This run uses the ASAP7 PDK with modified .lib files. The gates' delay, capacitance and power values were changed, so the results differ from those of the original ASAP7. The other PDK files (.lef, .gds, wire RC) are unchanged.

File: src/rtl/serial_pkg.sv
// Shared definitions for the bit-serial adder: FSM state encoding and a
// constant log2 helper used to size the bit counter.
package serial_pkg;

    typedef enum logic [1:0] {
        ST_IDLE = 2'b00,
        ST_RUN  = 2'b01,
        ST_DONE = 2'b10
    } state_t;

    function automatic int unsigned clog2(input int unsigned value);
        int unsigned result;
        int unsigned rem;
        result = 0;
        rem    = value - 1;
        while (rem > 0) begin
            result = result + 1;
            rem    = rem >> 1;
        end
        return result;
    endfunction

endpackage

File: src/rtl/serial_adder_fa.sv
// Single full-adder cell; the bit-serial adder steps one operand bit
// pair plus the fed-back carry through it each clock.
module serial_adder_fa (
    input  logic a,
    input  logic b,
    input  logic c,
    output logic sum,
    output logic carry
);

    assign sum   = a ^ b ^ c;
    assign carry = (a & b) | (a & c) | (b & c);

endmodule

File: src/rtl/serial_adder.sv
// Bit-serial WIDTH-bit adder: operands are shifted LSB-first through one
// full-adder cell, with its carry registered back into the cell's carry input.
module serial_adder
    import serial_pkg::*;
#(
    parameter int unsigned WIDTH = 8
) (
    input  logic             clk,
    input  logic             rst_n,
    input  logic             start,
    input  logic [WIDTH-1:0] a_in,
    input  logic [WIDTH-1:0] b_in,
    input  logic             cin,
    output logic             busy,
    output logic             done,
    output logic [WIDTH-1:0] sum_out,
    output logic             cout
);

    localparam int unsigned CW = clog2(WIDTH);

    state_t           r_state;
    state_t           w_next;
    logic [WIDTH-1:0] r_a;
    logic [WIDTH-1:0] r_b;
    logic [WIDTH-1:0] r_res;
    logic             r_carry;
    logic [CW-1:0]    r_cnt;
    logic             w_sum;
    logic             w_carry;
    logic             w_last;
    logic [WIDTH-1:0] w_res_next;

    serial_adder_fa u_fa (
        .a     (r_a[0]),
        .b     (r_b[0]),
        .c     (r_carry),
        .sum   (w_sum),
        .carry (w_carry)
    );

    assign w_last     = (r_cnt == CW'(WIDTH - 1));
    // Each new sum bit enters at the MSB, so after WIDTH steps bit 0 sits at the LSB.
    assign w_res_next = {w_sum, r_res[WIDTH-1:1]};

    always_ff @(posedge clk or negedge rst_n) begin
        if (!rst_n) begin
            r_state <= ST_IDLE;
        end else begin
            r_state <= w_next;
        end
    end

    always_comb begin
        w_next = r_state;
        case (r_state)
            ST_IDLE: if (start)  w_next = ST_RUN;
            ST_RUN:  if (w_last) w_next = ST_DONE;
            ST_DONE:             w_next = ST_IDLE;
            default:             w_next = ST_IDLE;
        endcase
    end

    always_ff @(posedge clk or negedge rst_n) begin
        if (!rst_n) begin
            r_a     <= '0;
            r_b     <= '0;
            r_res   <= '0;
            r_carry <= 1'b0;
            r_cnt   <= '0;
            sum_out <= '0;
            cout    <= 1'b0;
        end else begin
            case (r_state)
                ST_IDLE: begin
                    if (start) begin
                        r_a     <= a_in;
                        r_b     <= b_in;
                        r_carry <= cin;
                        r_res   <= '0;
                        r_cnt   <= '0;
                    end
                end
                ST_RUN: begin
                    r_a     <= r_a >> 1;
                    r_b     <= r_b >> 1;
                    r_res   <= w_res_next;
                    r_carry <= w_carry;
                    if (w_last) begin
                        sum_out <= w_res_next;
                        cout    <= w_carry;
                    end else begin
                        r_cnt <= r_cnt + 1'b1;
                    end
                end
                default: ;
            endcase
        end
    end

    assign busy = (r_state == ST_RUN);
    assign done = (r_state == ST_DONE);

endmodule

File: config.mk
export PLATFORM = asap7
export DESIGN_NAME = serial_adder
export DESIGN_NICKNAME = d
export VERILOG_FILES = /design/src/rtl/serial_pkg.sv /design/src/rtl/serial_adder_fa.sv /design/src/rtl/serial_adder.sv
export SDC_FILE = /design/constraint.sdc
export NUM_CORES = 1
export LEC_CHECK = 0
export BUFFER_PORTS_ARGS = -buffer_cell BUFx4_ASAP7_75t_R
export CAP_MARGIN = 25
export CORE_UTILIZATION = 30
export CORNER = TC
export CTS_CLUSTER_SIZE = 25
export DETAILED_ROUTE_END_ITERATION = 12
export PLACE_DENSITY = 0.49
export REMOVE_ABC_BUFFERS = 1
export SLEW_MARGIN = 40
export SYNTH_ARGS = -nofsm -noshare
export SYNTH_HDL_FRONTEND = slang
export SYNTH_HIERARCHICAL = 1
export SYNTH_MINIMUM_KEEP_SIZE = 0
export SYNTH_SLANG_ARGS = --single-unit
export TC_NLDM_LIB_FILES = /design/modified/asap7sc7p5t_AO_RVT_TT_nldm_211120.lib /design/modified/asap7sc7p5t_INVBUF_RVT_TT_nldm_220122.lib /design/modified/asap7sc7p5t_OA_RVT_TT_nldm_211120.lib /design/modified/asap7sc7p5t_SIMPLE_RVT_TT_nldm_211120.lib /design/modified/asap7sc7p5t_SEQ_RVT_TT_nldm_220123.lib
File: constraint.sdc
# times in ps, capacitances in fF
create_clock -name clk -period 160 [get_ports clk]
set_input_delay 8 -clock clk [delete_from_list [all_inputs] [get_ports clk]]
set_output_delay 8 -clock clk [all_outputs]
set_load 1 [all_outputs]
File: asap7_excerpts/config.mk
# Excerpt of asap7/config.mk
# The design's config.mk overrides what is set with ?=.
export DONT_USE_CELLS          = *x1p*_ASAP7* *xp*_ASAP7*
export DONT_USE_CELLS          += SDF* ICG*
export IO_PLACER_H             ?= M4
export IO_PLACER_V             ?= M5
export MIN_ROUTING_LAYER       ?= M2
export MIN_CLK_ROUTING_LAYER   ?= M4
export MAX_ROUTING_LAYER       ?= M7
File: asap7_excerpts/tech.lef
# Excerpt of asap7/lef/asap7_tech_1x_201209.lef
LAYER M2
  TYPE ROUTING ;
  DIRECTION HORIZONTAL ;
  WIDTH 0.018 ;
  PITCH 0.045 0.036 ;
END M2
LAYER M3
  TYPE ROUTING ;
  DIRECTION VERTICAL ;
  PITCH 0.036 ;
  WIDTH 0.018 ;
END M3
LAYER M4
  TYPE ROUTING ;
  DIRECTION HORIZONTAL ;
  PITCH 0.048 ;
  WIDTH 0.024 ;
END M4
LAYER M5
  TYPE ROUTING ;
  DIRECTION VERTICAL ;
  PITCH 0.048 ;
  WIDTH 0.024 ;
END M5
LAYER M6
  TYPE ROUTING ;
  DIRECTION HORIZONTAL ;
  PITCH 0.064 ;
  WIDTH 0.032 ;
END M6
LAYER M7
  TYPE ROUTING ;
  DIRECTION VERTICAL ;
  PITCH 0.064 ;
  WIDTH 0.032 ;
  TYPE ROUTING ;
  DIRECTION VERTICAL ;
END M7
# Excerpt of asap7/lef/asap7sc7p5t_28_R_1x_220121a.lef
SITE asap7sc7p5t
  CLASS CORE ;
  SIZE 0.054 BY 0.270 ;
END asap7sc7p5t
File: asap7_excerpts/setRC.tcl
# Excerpt of asap7/setRC.tcl
# kohm/um and fF/um, for estimates until the routed wires are extracted.
set_layer_rc -layer M2 -resistance 4.62311E-02 -capacitance 1.84542E-01
set_layer_rc -layer M3 -resistance 3.63251E-02 -capacitance 1.53955E-01
set_layer_rc -layer M4 -resistance 2.03083E-02 -capacitance 1.89434E-01
set_layer_rc -layer M5 -resistance 1.93005E-02 -capacitance 1.71593E-01
set_layer_rc -layer M6 -resistance 1.18619E-02 -capacitance 1.76146E-01
set_layer_rc -layer M7 -resistance 1.25311E-02 -capacitance 1.47030E-01
set_wire_rc -signal -resistance 3.23151E-02 -capacitance 1.73323E-01
set_wire_rc -clock -resistance 5.13971E-02 -capacitance 1.44549E-01
File: asap7_excerpts/modified/cells.lib
/* modified .lib: these are not the original PDK's values */
/* An excerpt, not the whole library; the values are the modified ones that the flow read. It holds,
   for a selection of cell families, the type with the most total area after synthesis of the first
   run. It also covers part of the worst setup path after synthesis of the first run. Delay tables
   are given for some arcs of that path, cut to the rows and columns near its slews and loads. Of an
   arc's conditions, only those that set its delay on the path are kept. Further tables are
   examples, with their first few index points only. All files have the units and conditions of the
   first. Other cells, attributes and tables are omitted. */
/* /design/modified/asap7sc7p5t_AO_RVT_TT_nldm_211120.lib (modified) */
library (asap7sc7p5t_AO_RVT_TT_nldm_211120) {
  delay_model : table_lookup;
  capacitive_load_unit (1,ff);
  leakage_power_unit : "1pW";
  time_unit : "1ps";
  voltage_unit : "1V";
  input_threshold_pct_fall : 50;
  input_threshold_pct_rise : 50;
  nom_voltage : 0.7;
  output_threshold_pct_fall : 50;
  output_threshold_pct_rise : 50;
  slew_lower_threshold_pct_fall : 10;
  slew_lower_threshold_pct_rise : 10;
  slew_upper_threshold_pct_fall : 90;
  slew_upper_threshold_pct_rise : 90;
  lu_table_template (delay_template_7x7_x1) {
    variable_1 : input_net_transition;
    variable_2 : total_output_net_capacitance;
  }
  power_lut_template (power_template_7x7_x1) {
    variable_1 : input_transition_time;
    variable_2 : total_output_net_capacitance;
  }
  cell (AO21x1_ASAP7_75t_R) {
    area : 0.08748;
    pin (Y) {
      direction : output;
      function : "(A1 * A2) + (B)";
      timing () {
        related_pin : "B";
        timing_sense : positive_unate;
        timing_type : combinational;
        when : "(!A1 * A2)";
        cell_fall (delay_template_7x7_x1) {
          index_1 ("5, 10");
          index_2 ("0.72, 1.44, 2.88");
          values ( \
            "16.2318, 18.6117, 22.7198", \
            "17.2056, 19.5857, 23.6913" \
          );
        }
      }
    }
    pin (A1) {
      direction : input;
      capacitance : 0.494862;
      rise_capacitance : 0.494862;
      fall_capacitance : 0.487256;
    }
    pin (A2) {
      direction : input;
      capacitance : 0.507318;
      rise_capacitance : 0.507318;
      fall_capacitance : 0.506953;
    }
    pin (B) {
      direction : input;
      capacitance : 0.507956;
      rise_capacitance : 0.502414;
      fall_capacitance : 0.507956;
    }
  }
  cell (AO32x1_ASAP7_75t_R) {
    area : 0.11664;
    pin (Y) {
      direction : output;
      function : "(A1 * A2 * A3) + (B1 * B2)";
      timing () {
        related_pin : "B1";
        timing_sense : positive_unate;
        timing_type : combinational;
        when : "(A1 * A2 * !A3 * B2)";
        cell_fall (delay_template_7x7_x1) {
          index_1 ("5, 10");
          index_2 ("0.72, 1.44");
          values ( \
            "21.9446, 24.6099", \
            "23.0463, 25.7983" \
          );
        }
      }
    }
    pin (A1) {
      direction : input;
      capacitance : 0.447135;
      rise_capacitance : 0.443675;
      fall_capacitance : 0.447135;
    }
    pin (A2) {
      direction : input;
      capacitance : 0.371016;
      rise_capacitance : 0.371016;
      fall_capacitance : 0.367732;
    }
    pin (A3) {
      direction : input;
      capacitance : 0.414141;
      rise_capacitance : 0.414141;
      fall_capacitance : 0.410335;
    }
    pin (B1) {
      direction : input;
      capacitance : 0.394315;
      rise_capacitance : 0.394315;
      fall_capacitance : 0.394303;
    }
    pin (B2) {
      direction : input;
      capacitance : 0.357008;
      rise_capacitance : 0.357008;
      fall_capacitance : 0.351972;
    }
  }
  cell (AOI21x1_ASAP7_75t_R) {
    area : 0.11664;
    leakage_power () {
      value : 201.865;
    }
    pin (Y) {
      direction : output;
      function : "(!A1 * !B) + (!A2 * !B)";
      internal_power () {
        related_pin : "B";
        when : "(!A1 * !A2)";
        rise_power (power_template_7x7_x1) {
          index_1 ("5, 10, 20");
          index_2 ("0.36, 0.72");
          values ( \
            "0.400778, 0.407014", \
            "0.391701, 0.399457", \
            "0.391287, 0.391191" \
          );
        }
      }
    }
    pin (A1) {
      direction : input;
      capacitance : 0.990143;
      rise_capacitance : 0.977959;
      fall_capacitance : 0.990143;
    }
    pin (A2) {
      direction : input;
      capacitance : 0.857327;
      rise_capacitance : 0.857327;
      fall_capacitance : 0.856594;
    }
    pin (B) {
      direction : input;
      capacitance : 1.00959;
      rise_capacitance : 1.00959;
      fall_capacitance : 1.00784;
    }
  }
}
/* /design/modified/asap7sc7p5t_INVBUF_RVT_TT_nldm_220122.lib (modified) */
library (asap7sc7p5t_INVBUF_RVT_TT_nldm_211120) {
  lu_table_template (delay_template_7x7_x1) {
    variable_1 : input_net_transition;
    variable_2 : total_output_net_capacitance;
  }
  cell (BUFx6f_ASAP7_75t_R) {
    area : 0.1458;
    leakage_power () {
      value : 593.444;
    }
    pin (Y) {
      direction : output;
      function : "A";
      timing () {
        related_pin : "A";
        timing_sense : positive_unate;
        timing_type : combinational;
        cell_rise (delay_template_7x7_x1) {
          index_1 ("10, 20, 40");
          index_2 ("2.88, 5.76");
          values ( \
            "12.6433, 14.504", \
            "15.1886, 17.0418", \
            "19.0269, 20.9368" \
          );
        }
        cell_fall (delay_template_7x7_x1) {
          index_1 ("5, 10, 20");
          index_2 ("2.88, 5.76");
          values ( \
            "12.209, 13.9403", \
            "13.6181, 15.3509", \
            "16.3705, 18.0788" \
          );
        }
      }
    }
    pin (A) {
      direction : input;
      capacitance : 0.902153;
      rise_capacitance : 0.901267;
      fall_capacitance : 0.902153;
    }
  }
  cell (INVx1_ASAP7_75t_R) {
    area : 0.04374;
    leakage_power () {
      value : 83.3888;
    }
    pin (Y) {
      direction : output;
      function : "!A";
    }
    pin (A) {
      direction : input;
      capacitance : 0.421551;
      rise_capacitance : 0.421551;
      fall_capacitance : 0.42136;
    }
  }
  cell (INVx3_ASAP7_75t_R) {
    area : 0.0729;
    pin (Y) {
      direction : output;
      function : "!A";
      timing () {
        related_pin : "A";
        timing_sense : negative_unate;
        timing_type : combinational;
        cell_fall (delay_template_7x7_x1) {
          index_1 ("5, 10");
          index_2 ("1.44, 2.88");
          values ( \
            "3.36664, 4.4256", \
            "4.30852, 5.59157" \
          );
        }
      }
    }
    pin (A) {
      direction : input;
      capacitance : 1.20146;
      rise_capacitance : 1.2007;
      fall_capacitance : 1.20146;
    }
  }
}
/* /design/modified/asap7sc7p5t_OA_RVT_TT_nldm_211120.lib (modified) */
library (asap7sc7p5t_OA_RVT_TT_nldm_211120) {
  lu_table_template (delay_template_7x7_x1) {
    variable_1 : input_net_transition;
    variable_2 : total_output_net_capacitance;
  }
  power_lut_template (power_template_7x7_x1) {
    variable_1 : input_transition_time;
    variable_2 : total_output_net_capacitance;
  }
  cell (OA211x2_ASAP7_75t_R) {
    area : 0.11664;
    leakage_power () {
      value : 388.193;
    }
    pin (Y) {
      direction : output;
      function : "(A1 * B * C) + (A2 * B * C)";
      timing () {
        related_pin : "A1";
        timing_sense : positive_unate;
        timing_type : combinational;
        cell_rise (delay_template_7x7_x1) {
          index_1 ("5, 10, 20");
          index_2 ("1.44, 2.88, 5.76");
          values ( \
            "13.2851, 15.3993, 18.9293", \
            "13.9966, 16.1136, 19.6393", \
            "15.5596, 17.6689, 21.1843" \
          );
        }
      }
      internal_power () {
        related_pin : "C";
        when : "(!A1 * A2 * B)";
        rise_power (power_template_7x7_x1) {
          index_1 ("5, 10, 20");
          index_2 ("1.44, 2.88, 5.76");
          values ( \
            "0.293746, 0.303395, 0.315723", \
            "0.290669, 0.300535, 0.31371", \
            "0.288478, 0.297588, 0.30997" \
          );
        }
      }
    }
    pin (A1) {
      direction : input;
      capacitance : 0.463687;
      rise_capacitance : 0.458967;
      fall_capacitance : 0.463687;
    }
    pin (A2) {
      direction : input;
      capacitance : 0.491063;
      rise_capacitance : 0.490818;
      fall_capacitance : 0.491063;
    }
    pin (B) {
      direction : input;
      capacitance : 0.374121;
      rise_capacitance : 0.374121;
      fall_capacitance : 0.368172;
    }
    pin (C) {
      direction : input;
      capacitance : 0.384231;
      rise_capacitance : 0.384231;
      fall_capacitance : 0.376063;
    }
  }
}
/* /design/modified/asap7sc7p5t_SIMPLE_RVT_TT_nldm_211120.lib (modified) */
library (asap7sc7p5t_SIMPLE_RVT_TT_nldm_211120) {
  lu_table_template (delay_template_7x7_x1) {
    variable_1 : input_net_transition;
    variable_2 : total_output_net_capacitance;
  }
  cell (AND2x2_ASAP7_75t_R) {
    area : 0.08748;
    leakage_power () {
      value : 202.211;
    }
    pin (Y) {
      direction : output;
      function : "(A * B)";
      timing () {
        related_pin : "A";
        timing_sense : positive_unate;
        timing_type : combinational;
        cell_rise (delay_template_7x7_x1) {
          index_1 ("5, 10");
          index_2 ("1.44, 2.88");
          values ( \
            "13.1465, 15.5707", \
            "13.9659, 16.3828" \
          );
        }
      }
    }
    pin (A) {
      direction : input;
      capacitance : 0.463993;
      rise_capacitance : 0.463993;
      fall_capacitance : 0.451299;
    }
    pin (B) {
      direction : input;
      capacitance : 0.505269;
      rise_capacitance : 0.504984;
      fall_capacitance : 0.505269;
    }
  }
  cell (FAx1_ASAP7_75t_R) {
    area : 0.20412;
    leakage_power () {
      value : 326.771;
    }
    pin (CON) {
      direction : output;
      function : "(!A * !B) + (!A * !CI) + (!B * !CI)";
      timing () {
        related_pin : "A";
        timing_sense : negative_unate;
        timing_type : combinational;
        cell_rise (delay_template_7x7_x1) {
          index_1 ("5, 10");
          index_2 ("0.72, 1.44, 2.88");
          values ( \
            "11.8519, 15.3286, 22.244", \
            "12.8391, 16.349, 23.2559" \
          );
        }
      }
    }
    pin (SN) {
      direction : output;
      function : "(A * B * !CI) + (A * !B * CI) + (!A * B * CI) + (!A * !B * !CI)";
    }
    pin (A) {
      direction : input;
      capacitance : 1.40676;
      rise_capacitance : 1.40393;
      fall_capacitance : 1.40676;
    }
    pin (B) {
      direction : input;
      capacitance : 1.53747;
      rise_capacitance : 1.53681;
      fall_capacitance : 1.53747;
    }
    pin (CI) {
      direction : input;
      capacitance : 1.15073;
      rise_capacitance : 1.14907;
      fall_capacitance : 1.15073;
    }
  }
  cell (NAND2x1_ASAP7_75t_R) {
    area : 0.08748;
    leakage_power () {
      value : 152.363;
    }
    pin (Y) {
      direction : output;
      function : "(!A) + (!B)";
      timing () {
        related_pin : "A";
        timing_sense : negative_unate;
        timing_type : combinational;
        cell_rise (delay_template_7x7_x1) {
          index_1 ("5, 10, 20");
          index_2 ("0.72, 1.44, 2.88");
          values ( \
            "6.01872, 7.73795, 11.0912", \
            "7.01365, 8.78932, 12.1314", \
            "9.13541, 10.8776, 14.2611" \
          );
        }
      }
    }
    pin (A) {
      direction : input;
      capacitance : 0.70303;
      rise_capacitance : 0.70303;
      fall_capacitance : 0.677319;
    }
    pin (B) {
      direction : input;
      capacitance : 0.703135;
      rise_capacitance : 0.702079;
      fall_capacitance : 0.703135;
    }
  }
  cell (NOR2x1_ASAP7_75t_R) {
    area : 0.08748;
    leakage_power () {
      value : 135.404;
    }
    pin (Y) {
      direction : output;
      function : "(!A * !B)";
      timing () {
        related_pin : "A";
        timing_sense : negative_unate;
        timing_type : combinational;
        cell_rise (delay_template_7x7_x1) {
          index_1 ("5, 10, 20");
          index_2 ("0.72, 1.44, 2.88");
          values ( \
            "5.50771, 7.17269, 10.4527", \
            "6.40001, 8.07812, 11.3752", \
            "7.81672, 9.68403, 12.9988" \
          );
        }
      }
    }
    pin (A) {
      direction : input;
      capacitance : 0.730993;
      rise_capacitance : 0.703532;
      fall_capacitance : 0.730993;
    }
    pin (B) {
      direction : input;
      capacitance : 0.742541;
      rise_capacitance : 0.742541;
      fall_capacitance : 0.740738;
    }
  }
  cell (OR3x1_ASAP7_75t_R) {
    area : 0.08748;
    leakage_power () {
      value : 230.173;
    }
    pin (Y) {
      direction : output;
      function : "(A) + (B) + (C)";
      timing () {
        related_pin : "A";
        timing_sense : positive_unate;
        timing_type : combinational;
        cell_rise (delay_template_7x7_x1) {
          index_1 ("5, 10, 20");
          index_2 ("0.72, 1.44, 2.88");
          values ( \
            "8.38196, 10.3099, 13.9738", \
            "9.43765, 11.362, 15.0317", \
            "11.2489, 13.1779, 16.8516" \
          );
        }
      }
    }
    pin (A) {
      direction : input;
      capacitance : 0.526443;
      rise_capacitance : 0.526443;
      fall_capacitance : 0.524577;
    }
    pin (B) {
      direction : input;
      capacitance : 0.492225;
      rise_capacitance : 0.482151;
      fall_capacitance : 0.492225;
    }
    pin (C) {
      direction : input;
      capacitance : 0.49248;
      rise_capacitance : 0.481466;
      fall_capacitance : 0.49248;
    }
  }
  cell (TIEHIx1_ASAP7_75t_R) {
    area : 0.04374;
    leakage_power () {
      value : 1.71859;
    }
    pin (H) {
      direction : output;
      function : "1";
    }
  }
}
/* /design/modified/asap7sc7p5t_SEQ_RVT_TT_nldm_220123.lib (modified) */
library (asap7sc7p5t_SEQ_RVT_TT_nldm_220123) {
  lu_table_template (delay_template_7x7) {
    variable_1 : input_net_transition;
    variable_2 : total_output_net_capacitance;
  }
  power_lut_template (passive_power_template_7x1) {
    variable_1 : input_transition_time;
  }
  cell (DFFASRHQNx1_ASAP7_75t_R) {
    area : 0.37908;
    leakage_power () {
      value : 781.984;
    }
    pin (QN) {
      direction : output;
      function : "IQN";
      timing () {
        related_pin : "CLK";
        timing_sense : non_unate;
        timing_type : rising_edge;
        cell_rise (delay_template_7x7) {
          index_1 ("5, 10");
          index_2 ("0.72, 1.44, 2.88");
          values ( \
            "29.7459, 32.7541, 37.7009", \
            "30.7462, 33.7534, 38.7036" \
          );
        }
      }
    }
    pin (CLK) {
      direction : input;
      capacitance : 0.310142;
      rise_capacitance : 0.310142;
      fall_capacitance : 0.308934;
      internal_power () {
        when : "(!D * !RESETN * !SETN * !QN)";
        rise_power (passive_power_template_7x1) {
          index_1 ("5, 10");
          values ( \
            "0.250993, 0.248262" \
          );
        }
      }
    }
    pin (D) {
      direction : input;
      capacitance : 0.376325;
      rise_capacitance : 0.376325;
      fall_capacitance : 0.374366;
    }
    pin (RESETN) {
      direction : input;
      capacitance : 0.495659;
      rise_capacitance : 0.495659;
      fall_capacitance : 0.494007;
    }
    pin (SETN) {
      direction : input;
      capacitance : 0.723232;
      rise_capacitance : 0.721751;
      fall_capacitance : 0.723232;
    }
    ff (IQN,IQNN) {
      clear : "!SETN";
      clocked_on : "CLK";
      next_state : "!D";
      preset : "!RESETN";
    }
  }
}
# results with the modified .lib
# Cells and area after synthesis of the first run, for the excerpt's cell types

Instances and area:

| library cell     | count | area (um2) |
|---|---|---|
| DFFASRHQNx1      | 38    | 14.405 |
| AOI21x1          | 21    | 2.449 |
| OA211x2          | 14    | 1.633 |
| INVx1            | 33    | 1.443 |
| OR3x1            | 14    | 1.225 |
| BUFx6f           | 7     | 1.021 |
| AND2x2           | 11    | 0.962 |
| AO21x1           | 3     | 0.262 |
| NOR2x1           | 3     | 0.262 |
| AO32x1           | 2     | 0.233 |
| INVx3            | 3     | 0.219 |
| FAx1             | 1     | 0.204 |
| NAND2x1          | 2     | 0.175 |
| TIEHIx1          | 1     | 0.044 |
| other types (12) | 30    | 3.295 |
| all cells        | 183   | 27.833 |

# Cell delays on the worst setup path before layout of the first run

No wires, ideal clock.

Kind: flip-flop to flip-flop
Clock arrival at the launching flip-flop: 0.0 ps

Arc by arc:

| library cell | arc       | edge in and out | input transition (ps) | fanout | load (fF) | arc delay (ps) | arrival at the output (ps) |
|---|---|---|---|---|---|---|---|
| DFFASRHQNx1  | CLK -> QN | rise -> rise    | 0.0                   | 1      | 0.90      | 29.5           | 29.5 |
| BUFx6f       | A -> Y    | rise -> rise    | 12.1                  | 8      | 5.76      | 15.0           | 44.5 |
| INVx3        | A -> Y    | rise -> fall    | 9.8                   | 2      | 1.32      | 4.2            | 48.7 |
| BUFx6f       | A -> Y    | fall -> fall    | 4.0                   | 10     | 5.35      | 13.4           | 62.1 |
| AO21x1       | B -> Y    | fall -> fall    | 8.3                   | 1      | 0.90      | 17.5           | 79.6 |
| BUFx6f       | A -> Y    | fall -> fall    | 8.7                   | 6      | 4.72      | 14.4           | 94.0 |
| AO32x1       | B1 -> Y   | fall -> fall    | 7.7                   | 1      | 0.90      | 23.2           | 117.2 |
| BUFx6f       | A -> Y    | fall -> fall    | 10.3                  | 1      | 0.37      | 12.2           | 129.4 |

Data arrival time: 129.4 ps
Required time: 155.9 ps
Slack: 26.5 ps

# results with the modified .lib
==> results of run 1 <==
[per-layer routing]
metal  wire length [um]  vias up
M7                    0        -
M6                    0        0
M5                   14        0
M4                   44       14
M3                  228       86
M2                  221     1054
M1                    -      734
[cell usage in the layout, fill, tap and decap left out, types with 5 or more instances in the layout]
| cell type | synthesis | final |
|---|---|---|
| AND2x2 | 11 | 11 |
| AO22x1 | 5 | 5 |
| AOI21x1 | 21 | 21 |
| BUFx2 | 5 | 21 |
| BUFx3 | 1 | 8 |
| BUFx4 | 0 | 30 |
| DFFASRHQNx1 | 38 | 38 |
| INVx1 | 33 | 32 |
| OA211x2 | 14 | 14 |
| OAI22x1 | 6 | 6 |
| OR3x1 | 14 | 14 |
| TIEHIx1 | 1 | 38 |
[per-stage QoR]
| step | setup WS (ps) | total power (W) | util, % | instances |
|---|---|---|---|---|
| floorplan | 1.54 | 0.00130 | - | 207 |
| global placement | 21.5 | 0.00158 | 37.3 | 314 |
| detailed placement | 19.9 | 0.00158 | 37.3 | 314 |
| CTS | 0.796 | 0.00175 | 39.1 | 335 |
| global route | 1.12 | 0.00182 | 39.4 | 338 |
| finish | 6.41 | 0.00175 | 39.4 | 338 |
[flip-flops by register name, indices dropped and copies added (netlist names)]
| signal | count |
|---|---|
| cout | 1 |
| r_cnt | 3 |
| r_state | 2 |
| r_a | 8 |
| r_res | 7 |
| r_carry | 1 |
| r_b | 8 |
| sum_out | 8 |
[power by group through the flow]
stage | Combinational [W] | Clock (W) | Sequential [W]
2_1_floorplan | 0.000736 | 0 | 0.000565
3_3_place_gp | 0.00102 | 0 | 0.000564
3_5_place_dp | 0.00102 | 0 | 0.000562
4_1_cts | 0.00103 | 0.000166 | 0.000555
5_1_grt | 0.00108 | 0.000176 | 0.000562
6_report | 0.00103 | 0.000164 | 0.000552
[worst paths after layout]
path	start	slack, ps	end
worst max-delay path	r_state[1]	6	busy
worst min-delay path	start	6	r_cnt[1]
worst max register to register	r_state[0]	9	sum_out[7]
worst min register to register	r_res[7]	31	r_res[6]
max in group asynchronous	rst_n	117	r_a[7]
min in group asynchronous	rst_n	18	sum_out[2]
[final cells by class]
class / instances / area (um^2)
clock buffers: 6 / 0.539
clock inverters: 1 / 0.0729
fillers: 457 / 54.7
inverters: 38 / 1.79
multi-input cells: 93 / 10.1
flip-flops and latches: 38 / 14.4
well taps: 70 / 2.04
tie cells: 38 / 1.66
repair buffers: 54 / 4.93
[what timing repair did]
item	in CTS	in global routing
gates resized for setup	0	1
setup buffers	0	1
endpoints found under the hold margin	50	2
hold buffers	14	2
setup endpoints to repair	0	1
[cells by family (layout without fill, tap and decap cells)]
group,after synthesis,after routing,share of synthesized area (%)
AO/OA/AOI/OAI,57,57,24.3
other,1,38,0.157
buffers and inverters,51,99,11.7
AND/OR/NAND/NOR,35,35,11.4
adder cells (fa/ha/maj),1,1,0.733
flip-flops,38,38,51.8
[worst register-to-register path, stage by stage (launching register included)]
cell         delay (ps)
DFFASRHQNx1          42
BUFx3                18
OR5x1                41
INVx2                21
AO21x2               19
==> out/results.tsv, run 1 <==
stage	metric	value	unit
status	status	complete, no violations	
worst_setup_path	end_kind	primary output	
synth	synth_top_area_share	51.8	%
grt	grt_use_total	4.89	%
synth	ys_seq_area_share	51.8	%
synth	ys_top_cells_by_area	DFFASRHQNx1 52%, AOI21x1 8.8%, OA211x2 5.9%	
floorplanning	dieArea	135	um^2
power_and_ir_drop	leakage	42.9	nW
place	placed_area	33.7	um^2
route	viasPerCell	5.59	
worst_hold_path	min_path_type	in2reg	
clock_tree	cts_made_buffers	5	
place	dp_hpwl	349	um
grt	grt_busiest_layer	M2	
power_and_ir_drop	p_switching	0.000533	W
route	dr.pass1.iters	2	
worst_setup_path	cp_slowest_stage_delay	40	ps
cells_and_area	fin_nets	289	
worst_hold_path	hold_path_depth	4	
cells_and_area	fin_area	35.6	um^2
synth	synthFlopType	DFFASRHQNx1	
timing	fin_crit_sh	96.0	%
cells_and_area	syn2layout_area_growth	27.8	%
grt	globalRoutem2Util	11.3	%
synth	synthArstFlopShare	100	%
grt	grt_max_degree	39	
worst_setup_path	timing.critical_path.fanout_max	16	
power_and_ir_drop	seqPwrFrac	31.6	%
route	drc	0	
timing	rsz0062_at_grt	false	
worst_setup_path	worstSetupPathDepth	4	
floorplanning	die_w	11.6	um
place	place.gp.congestion	0.533	
synth	synth_area_per_cell	0.152	um^2
synth	yosys.area.top_type	DFFASRHQNx1	
grt	use_m3	9.03	%
clock_tree	cts_root_buffer	BUFx2	
worst_setup_path	cp-start-kind	register	
synth	yosys_warnings	33	
power_and_ir_drop	p_per_area	49100	nW/um^2
job	timing.max_cap.violations	0	
route	ant_nets	0	
timing	slew_violations	0	
worst_setup_path	crit_path_cell_trace	BUFx3, NAND2x2, INVx2, BUFx4	
synth	ys_seq_elements	38	
floorplanning	start_util	30.8	%
timing	setup_viol	0	
cells_and_area	drive_gt1_share	36.6	%
grt	grt_pass1_vias	1798	
cells_and_area	antennaDiodeCount	0	
synth	synth_area	27.8	um^2
synth	synthTopCellsByCount	38 x DFFASRHQNx1, 33 x INVx1, 21 x AOI21x1, 14 x OA211x2, 14 x OR3x1	
synth	synthDistinctLibCells	26	
timing	max_slew.worst_pin.slew	100	ps
place	port_buffers	30	
route	drtIter0Drc	39	
timing	fin_setup_tns	0	ps
timing	worst_slew_margin_rel	68.6	%
clock_tree	insertion_delay	36	ps
synth	yosysMostFrequentCell	DFFASRHQNx1	
power_and_ir_drop	ir_drop	9.10	mV
power_and_ir_drop	p_sw_share	30.5	%
timing	fmax	6510	MHz
route	drt_wl_total	508	um
worst_setup_path	crit_slowest_cell	DFFASRHQNx1	
floorplanning	rows	35	
clock_tree	cts_max_level	2	
floorplanning	die_h	11.6	um
worst_setup_path	worst-path-buf-inv	3	
grt	grt_overflow_total	0	
grt	grt_pass1_wl	851	um
clock_tree	cts_sinks	38	
worst_setup_path	ff2ff_path_depth	4	
power_and_ir_drop	p_clk_share	9.4	%
worst_setup_path	arrival	146	ps
clock_tree	clkTransAtPathRegs	21	ps
floorplanning	ioPinCount	31	
timing	fin_hold_ws	6.37	ps
power_and_ir_drop	p_int	0.00121	W
route	vias	1888	
worst_setup_path	timing_worst_setup_path_type	reg2out	
timing	period_needed	154	ps
timing	final.setup_skew	3.17	ps
grt	grt_use_m4	2.25	%
synth	synth_cells	183	
worst_setup_path	cp.required	152	ps
clock_tree	cts_buffer_depth	2	
power_and_ir_drop	p_comb_share	59.0	%
worst_setup_path	path_delay_family	buffers and inverters	
timing	finalHoldViolCount	0	
floorplanning	design.core.area	90.3	um^2
route	wl_per_cell	1.50	um
clock_tree	cts_tree	done	
No activity file was read; power rests on OpenSTA's default activity.
==> run 2: changes to the inputs <==
--- a/constraint.sdc
+++ b/constraint.sdc
@@ -4,2 +4,2 @@
 set_output_delay 8 -clock clk [all_outputs]
-set_load 1 [all_outputs]
+set_load 5 [all_outputs]
# results with the modified .lib
==> run 2 against run 1 <==
Compared with the run above:
- clock skew barely moved
- clock power about the same
- die area is the same
- fmax about the same
- critical path type unchanged
- first-iteration DRC count shrank 18%
- utilization about the same
- final area barely moved
- combinational power increased by 7%
- via count is 0.85% higher
- critical path depth unchanged
==> out/results.tsv, run 2 (same netlist as run 1, synthesis figures left out) <==
stage	metric	value	unit	change
floorplanning	design.core.area	90.3	um^2	unchanged
grt	grt_use_total	4.89	%	+0.0052 points
power_and_ir_drop	p_per_area	51000	nW/um^2	+3.9%
power_and_ir_drop	leakage	43.0	nW	+0.10%
timing	final.setup_skew	3.17	ps	-0.00322 ps
floorplanning	die_w	11.6	um	unchanged
route	wl_m3	227	um	-0.44%
worst_setup_path	worstSetupPathDepth	4		unchanged
grt	grt_pass1_vias	1802		+0.22%
cells_and_area	final_cell_mix	38 x DFFASRHQNx1, 38 x TIEHIx1, 32 x INVx1		
route	wl_m4	48	um	+9.1%
cells_and_area	fin_nets	289		unchanged
clock_tree	clkTransAtPathRegs	21	ps	about the same
timing	fin_crit_sh	95.9	%	about the same
grt	grt_overflow_total	0		unchanged
timing	finalHoldViolCount	0		unchanged
grt	grt_max_degree	39		unchanged
clock_tree	cts_made_buffers	5		unchanged
cells_and_area	n_fill_cell	459		+0.44%
route	drtIter0Drc	32		-18%
cells_and_area	finalNonFillerCells	338		unchanged
route	wl_m2	218	um	-1.4%
timing	worst_slew_margin_rel	68.8	%	+0.13 points
worst_setup_path	arrival	145	ps	about the same
route	drc	0		unchanged
worst_setup_path	crit_slowest_cell	DFFASRHQNx1		
floorplanning	ioPinCount	31		unchanged
route	wl_per_cell	1.50	um	unchanged
route	ant_nets	0		unchanged
worst_setup_path	worst-path-buf-inv	3		unchanged
clock_tree	cts_max_level	2		unchanged
worst_setup_path	timing.critical_path.fanout_max	19		+3
clock_tree	cts_root_buffer	BUFx2		
worst_setup_path	timing_worst_setup_path_type	reg2out		
worst_hold_path	hold_path_depth	4		unchanged
power_and_ir_drop	ir_drop	10.9	mV	+20%
place	dp_hpwl	349	um	unchanged
floorplanning	rows	35		unchanged
worst_setup_path	cp-start-kind	register		
timing	period_needed	153	ps	-0.134 ps
grt	grt_pass1_wl	852	um	+0.12%
status	status	complete, no violations		
cells_and_area	antennaDiodeCount	0		unchanged
place	place_ws	19.9	ps	unchanged
worst_setup_path	cp_slowest_stage_delay	40	ps	about the same
worst_hold_path	min_path_type	in2reg		
timing	fmax	6520	MHz	about the same
route	vias	1904		+0.85%
place	port_buffers	30		unchanged
route	viasPerCell	5.63		+0.85%
timing	fin_setup_tns	0	ps	unchanged
clock_tree	cts_sinks	38		unchanged
power_and_ir_drop	total_power	0.00181	W	+3.9%
job	timing.max_cap.violations	0		unchanged
cells_and_area	syn2layout_area_growth	27.9	%	about the same
timing	slew_violations	0		unchanged
worst_setup_path	cp.required	152	ps	about the same
cells_and_area	top_regs	r_a: 8 flops, r_b: 8 flops, sum_out: 8 flops		
route	dr.pass1.iters	2		unchanged
cells_and_area	drive_gt1_share	36.6	%	unchanged
worst_setup_path	crit_path_cell_trace	INVx3, BUFx3, AND2x2, BUFx4		
floorplanning	start_util	30.8	%	unchanged
timing	rsz0062_at_grt	false		
floorplanning	die_h	11.6	um	unchanged
clock_tree	cts_tree	done		
clock_tree	cts_buffer_depth	2		unchanged
route	drt_wl_total	508	um	unchanged
worst_setup_path	end_kind	primary output		
floorplanning	dieArea	135	um^2	unchanged
worst_setup_path	path_delay_family	buffers and inverters		
timing	setup_viol	0		unchanged
timing	max_slew.worst_pin.slew	100	ps	-0.411 ps
clock_tree	insertion_delay	36	ps	about the same
worst_setup_path	ff2ff_path_depth	4		unchanged
timing	setup_slack	6.54	ps	+0.134 ps
place	dp.cells	314		unchanged
place	place.gp.congestion	0.533		unchanged
==> run 2: cell types whose count changed in the layout (fill, tap and decap cells not counted) <==
cell / before / now
INVx3: 4 / 5
INVx2: 3 / 2
==> run 2: worst paths after layout <==
path	startpoint	endpoint	slack [ps]
min reg2reg	r_res[7]	r_res[6]	30
min	start	r_cnt[1]	7
min in group asynchronous	rst_n	sum_out[2]	18
max in group asynchronous	rst_n	r_a[7]	117
max reg2reg	r_state[0]	sum_out[7]	9
max	r_state[1]	done	7
==> run 2: cell type report <==
cell class              count  area, um^2  share of cell area, %
clock buffers               6       0.539                   1.52
clock inverters             1      0.0729                  0.205
inverters                  38        1.81                   5.08
multi-input cells          93        10.1                   28.5
flip-flops and latches     38        14.4                   40.5
well taps                  70        2.04                   5.74
tie cells                  38        1.66                   4.67
repair buffers             54        4.93                   13.8
==> run 2: stage by stage <==
step           instance area, um^2  utilization (%)  hold WS [ps]
2_1_floorplan                 28.0                -         -4.27
3_3_place_gp                  33.7             37.3          26.6
3_5_place_dp                  33.7             37.3          26.7
4_1_cts                       35.4             39.2         0.883
5_1_grt                       35.6             39.4          5.03
6_report                      35.6             39.4          6.95
==> run 2: worst register-to-register path, delay by kind of cell, from the launching register on <==
kind,cells,stage delay (ps)
AOI/OAI and AO/OA,1,19
DFF,1,43
buffers and inverters,2,40
and+or+nand+nor,1,41
==> run 2: metal layers <==
metal	up-vias	part of all wire (%)	GRT usage, %
M3	94	45	9.05
M6	0	0	0
M2	1061	43	11.2
M4	15	9.4	2.31
M7	-	0	0
M1	734	-	-
M5	0	2.6	1.53
==> run 2: what timing repair did <==
item | CTS | global route
setup endpoints to repair | 1 | 1
cloned | 0 | 0
setup buffers | 1 | 0
hold endpoints to repair | 50 | 2
gates resized for setup | 0 | 2
hold buffers | 14 | 2
==> run 2: power breakdown <==
part           switching [W]  leakage, nW  internal (W)
Clock              0.0000699        0.966     0.0000945
Sequential         0.0000964         17.8      0.000456
Combinational       0.000431         24.2      0.000667
==> run 3: changes to the inputs <==
ABC_AREA = 1   (was unset)
# results with the modified .lib
==> run 3 against run 2 <==
Compared with the run above:
- utilization down 0.56 points
- flip-flop and latch count unchanged
- register-to-register slack gained 14 ps
- critical path depth up 2
- first-iteration DRC count up 6.3%
- sequential share of layout area shrank 3.9 points
- worst hold slack gained 2.3 ps
- non-clock buffer count grew 3
- combinational power down 23%
- count of clock-buffer cells in the layout is 2 higher
- via count rose by 0.84%
- global-route usage decreased by 0.83 points
- critical endpoint is now r_b[1]
- largest power group unchanged
==> out/results.tsv, run 3 <==
stage	metric	value	unit	change
status	status	complete, no violations		
timing	fin_setup_tns	0	ps	unchanged
worst_setup_path	cp.required	185	ps	+33 ps
grt	grt_use_total	4.07	%	-0.83 points
timing	slew_violations	0		unchanged
route	wl_per_cell	1.15	um	-23%
cells_and_area	drive_gt1_share	23.4	%	-13 points
cells_and_area	antennaDiodeCount	0		unchanged
worst_hold_path	hold_path_depth	6		+2
cells_and_area	final_cell_mix	53 x INVx1, 46 x NAND2x1, 38 x DFFASRHQNx1, 38 x TIEHIx1		
cells_and_area	top_regs	r_a: 8 flops, r_b: 8 flops, sum_out: 8 flops		
synth	synthFlopType	DFFASRHQNx1		
timing	finalHoldViolCount	0		unchanged
worst_setup_path	r2r-end	r_b[1]		
timing	fin_hold_ws	9.24	ps	+2.29 ps
worst_hold_path	min-delay-start	start		
place	dp_hpwl	329	um	-5.8%
place	place.gp.congestion	0.507		-4.9%
route	drc	0		unchanged
worst_setup_path	cp_slowest_stage_delay	45	ps	+5 ps
floorplanning	rows	37		+5.7%
timing	max_slew.worst_pin.slew	102	ps	+1.59 ps
grt	grt_pass1_wl	785	um	-7.9%
worst_setup_path	crit_path_cell_trace	NAND2x1, INVx1, NOR2x2, BUFx6f, NAND2x1, OAI21x1		
synth	synth_area_per_cell	0.138	um^2	-9.0%
worst_setup_path	worst-path-buf-inv	2		-1
clock_tree	cts_sinks	38		unchanged
worst_setup_path	end_kind	register		
worst_setup_path	ff2ff_path_depth	6		+2
worst_setup_path	crit_slowest_cell	DFFASRHQNx1		
place	port_buffers	30		unchanged
synth	yosys.area.top_type	DFFASRHQNx1		
worst_setup_path	path_delay_family	flip-flops		
route	viasPerCell	4.87		-13%
timing	setup_viol	0		unchanged
worst_setup_path	crit_top_cell	NAND2x1		
grt	grt_max_degree	39		unchanged
worst_setup_path	reg2reg_setup_slack	23	ps	+14 ps
power_and_ir_drop	total_power	0.00157	W	-14%
floorplanning	die_w	12.2	um	+5.1%
cells_and_area	layout_commonest_cell	INVx1		
synth	yosys_warnings	33		unchanged
synth	synthDistinctLibCells	16		-38%
power_and_ir_drop	ir_drop	10.6	mV	-2.6%
place	dp.cells	364		+16%
clock_tree	cts_buffer_depth	2		unchanged
floorplanning	die_h	12.2	um	+5.1%
synth	ys_top_cells_by_area	DFFASRHQNx1 46%, NAND2x1 13%, OAI21x1 11%		
floorplanning	ioPinCount	31		unchanged
synth	ys_seq_area_share	45.9	%	-5.9 points
clock_tree	cts_root_buffer	BUFx2		
clock_tree	cts_made_buffers	5		unchanged
timing	final.setup_skew	2.46	ps	-0.708 ps
floorplanning	dieArea	150	um^2	+11%
floorplanning	design.core.area	101	um^2	+12%
power_and_ir_drop	p_per_area	39800	nW/um^2	-22%
timing	fin_crit_sh	85.5	%	-10 points
timing	worst_slew_margin_rel	68.3	%	-0.50 points
floorplanning	start_util	31.0	%	+0.15 points
clock_tree	clkTransAtPathRegs	21	ps	about the same
synth	synthArstFlopShare	100	%	unchanged
worst_setup_path	r2r-start	r_state[1]		
cells_and_area	fin_nets	340		+18%
synth	synthTopCellsByCount	53 x INVx1, 46 x NAND2x1, 38 x DFFASRHQNx1, 30 x NOR2x1, 29 x OAI21x1		
power_and_ir_drop	leakage	49.3	nW	+15%
route	dr.pass1.iters	4		+2
clock_tree	cts_tree	done		
synth	synth_top_area_share	45.9	%	-5.9 points
route	drtIter0Drc	34		+6.3%
worst_setup_path	timing_worst_setup_path_type	reg2reg		
synth	yosysMostFrequentCell	INVx1		
cells_and_area	syn2layout_area_growth	25.4	%	
grt	grt_pass1_vias	1829		+1.5%
worst_setup_path	cp-start-kind	register		
clock_tree	insertion_delay	36	ps	about the same
worst_hold_path	whs_endpoint	r_carry		
clock_tree	cts_max_level	2		unchanged
timing	setup_slack	23.2	ps	+16.7 ps
synth	synth_cells	227		+24%
route	vias	1920		+0.84%
route	ant_nets	0		unchanged
timing	fmax	7310	MHz	+12%
timing	rsz0062_at_grt	false		
worst_setup_path	timing.critical_path.fanout_max	16		-3
place	place_ws	28.5	ps	+8.60 ps
synth	synth_area	31.4	um^2	+13%
synth	ys_seq_elements	38		unchanged
timing	period_needed	137	ps	-16.7 ps
worst_hold_path	min_path_type	in2reg		
grt	grt_overflow_total	0		unchanged
worst_setup_path	worstSetupPathDepth	6		+2
worst_setup_path	arrival	162	ps	+17 ps
clock_tree	postCtsSetupBuffers	0		-1
route	drt_wl_total	455	um	-10%
job	timing.max_cap.violations	0		unchanged
cells_and_area	finalNonFillerCells	394		+17%
-- run 3: through the flow --
stage,util [%],cell area [um^2]
2_1_floorplan,-,31.1
5_1_grt,38.8,39.4
6_report,38.8,39.4
3_5_place_dp,36.4,36.9
4_1_cts,38.8,39.4
3_3_place_gp,36.4,36.9
-- run 3: worst max-delay path by stage --
stage | start | slack (ps) | endpoint
after floorplan | r_state[0] | 19 | cout
after global placement | r_state[1] | 31 | r_a[1]
after detailed placement | r_state[1] | 29 | r_b[6]
after CTS | r_state[1] | 25 | r_a[1]
after global routing | r_state[1] | 18 | r_a[1]
final | r_state[1] | 23 | r_b[1]
-- run 3: cells by family (layout without fill, tap and decap cells) --
| logic type | count (synthesis) | count (layout) | share of synthesized area (%) |
|---|---|---|---|
| flops | 38 | 38 | 45.9 |
| fa+ha+maj | 1 | 1 | 0.650 |
| compound gates | 38 | 38 | 14.9 |
| buf+inv | 68 | 124 | 14.9 |
| other cells | 1 | 38 | 0.139 |
| simple gates | 81 | 81 | 23.5 |
-- run 3: repair_timing --
| item | in CTS | in global routing |
|---|---|---|
| gates resized for setup | 0 | 0 |
| endpoints found under the hold margin | 55 | 0 |
| hold buffers | 22 | 0 |
-- run 3: metal layers --
metal	GRT usage [%]	routed length (um)	up-vias	share of wire (%)
M1	-	-	803	-
M2	8.77	193	1043	42
M3	7.96	217	49	48
M4	1.68	25	25	5.5
M5	1.55	17	0	3.7
M6	0	0	0	0
M7	0	0	-	0
-- run 3: power breakdown --
group,leakage (nW),total [W],internal (W),switching [W]
clock network,1.53,0.000232,0.000161,0.0000704
registers,16.8,0.000489,0.000405,0.0000843
logic,31.0,0.000846,0.000440,0.000405
total,49.3,0.00157,0.00101,0.000560
-- run 3: worst reg2reg max path, delay by kind of cell, from the launching register on --
family,cells,stage delay [ps]
simple gates,3,41
buf+inv,2,38
flops,1,45
compound gates,1,3
-- run 3: cell type report --
type                            instances  area (um^2)
Fill cell                             552         62.0
Timing Repair Buffer                   57         5.28
Tie cell                               38         1.66
Sequential cell                        38         14.4
Tap cell                               74         2.16
Inverter                               59         2.71
Multi-Input combinational cell        120         12.3
Clock buffer                            8        0.889
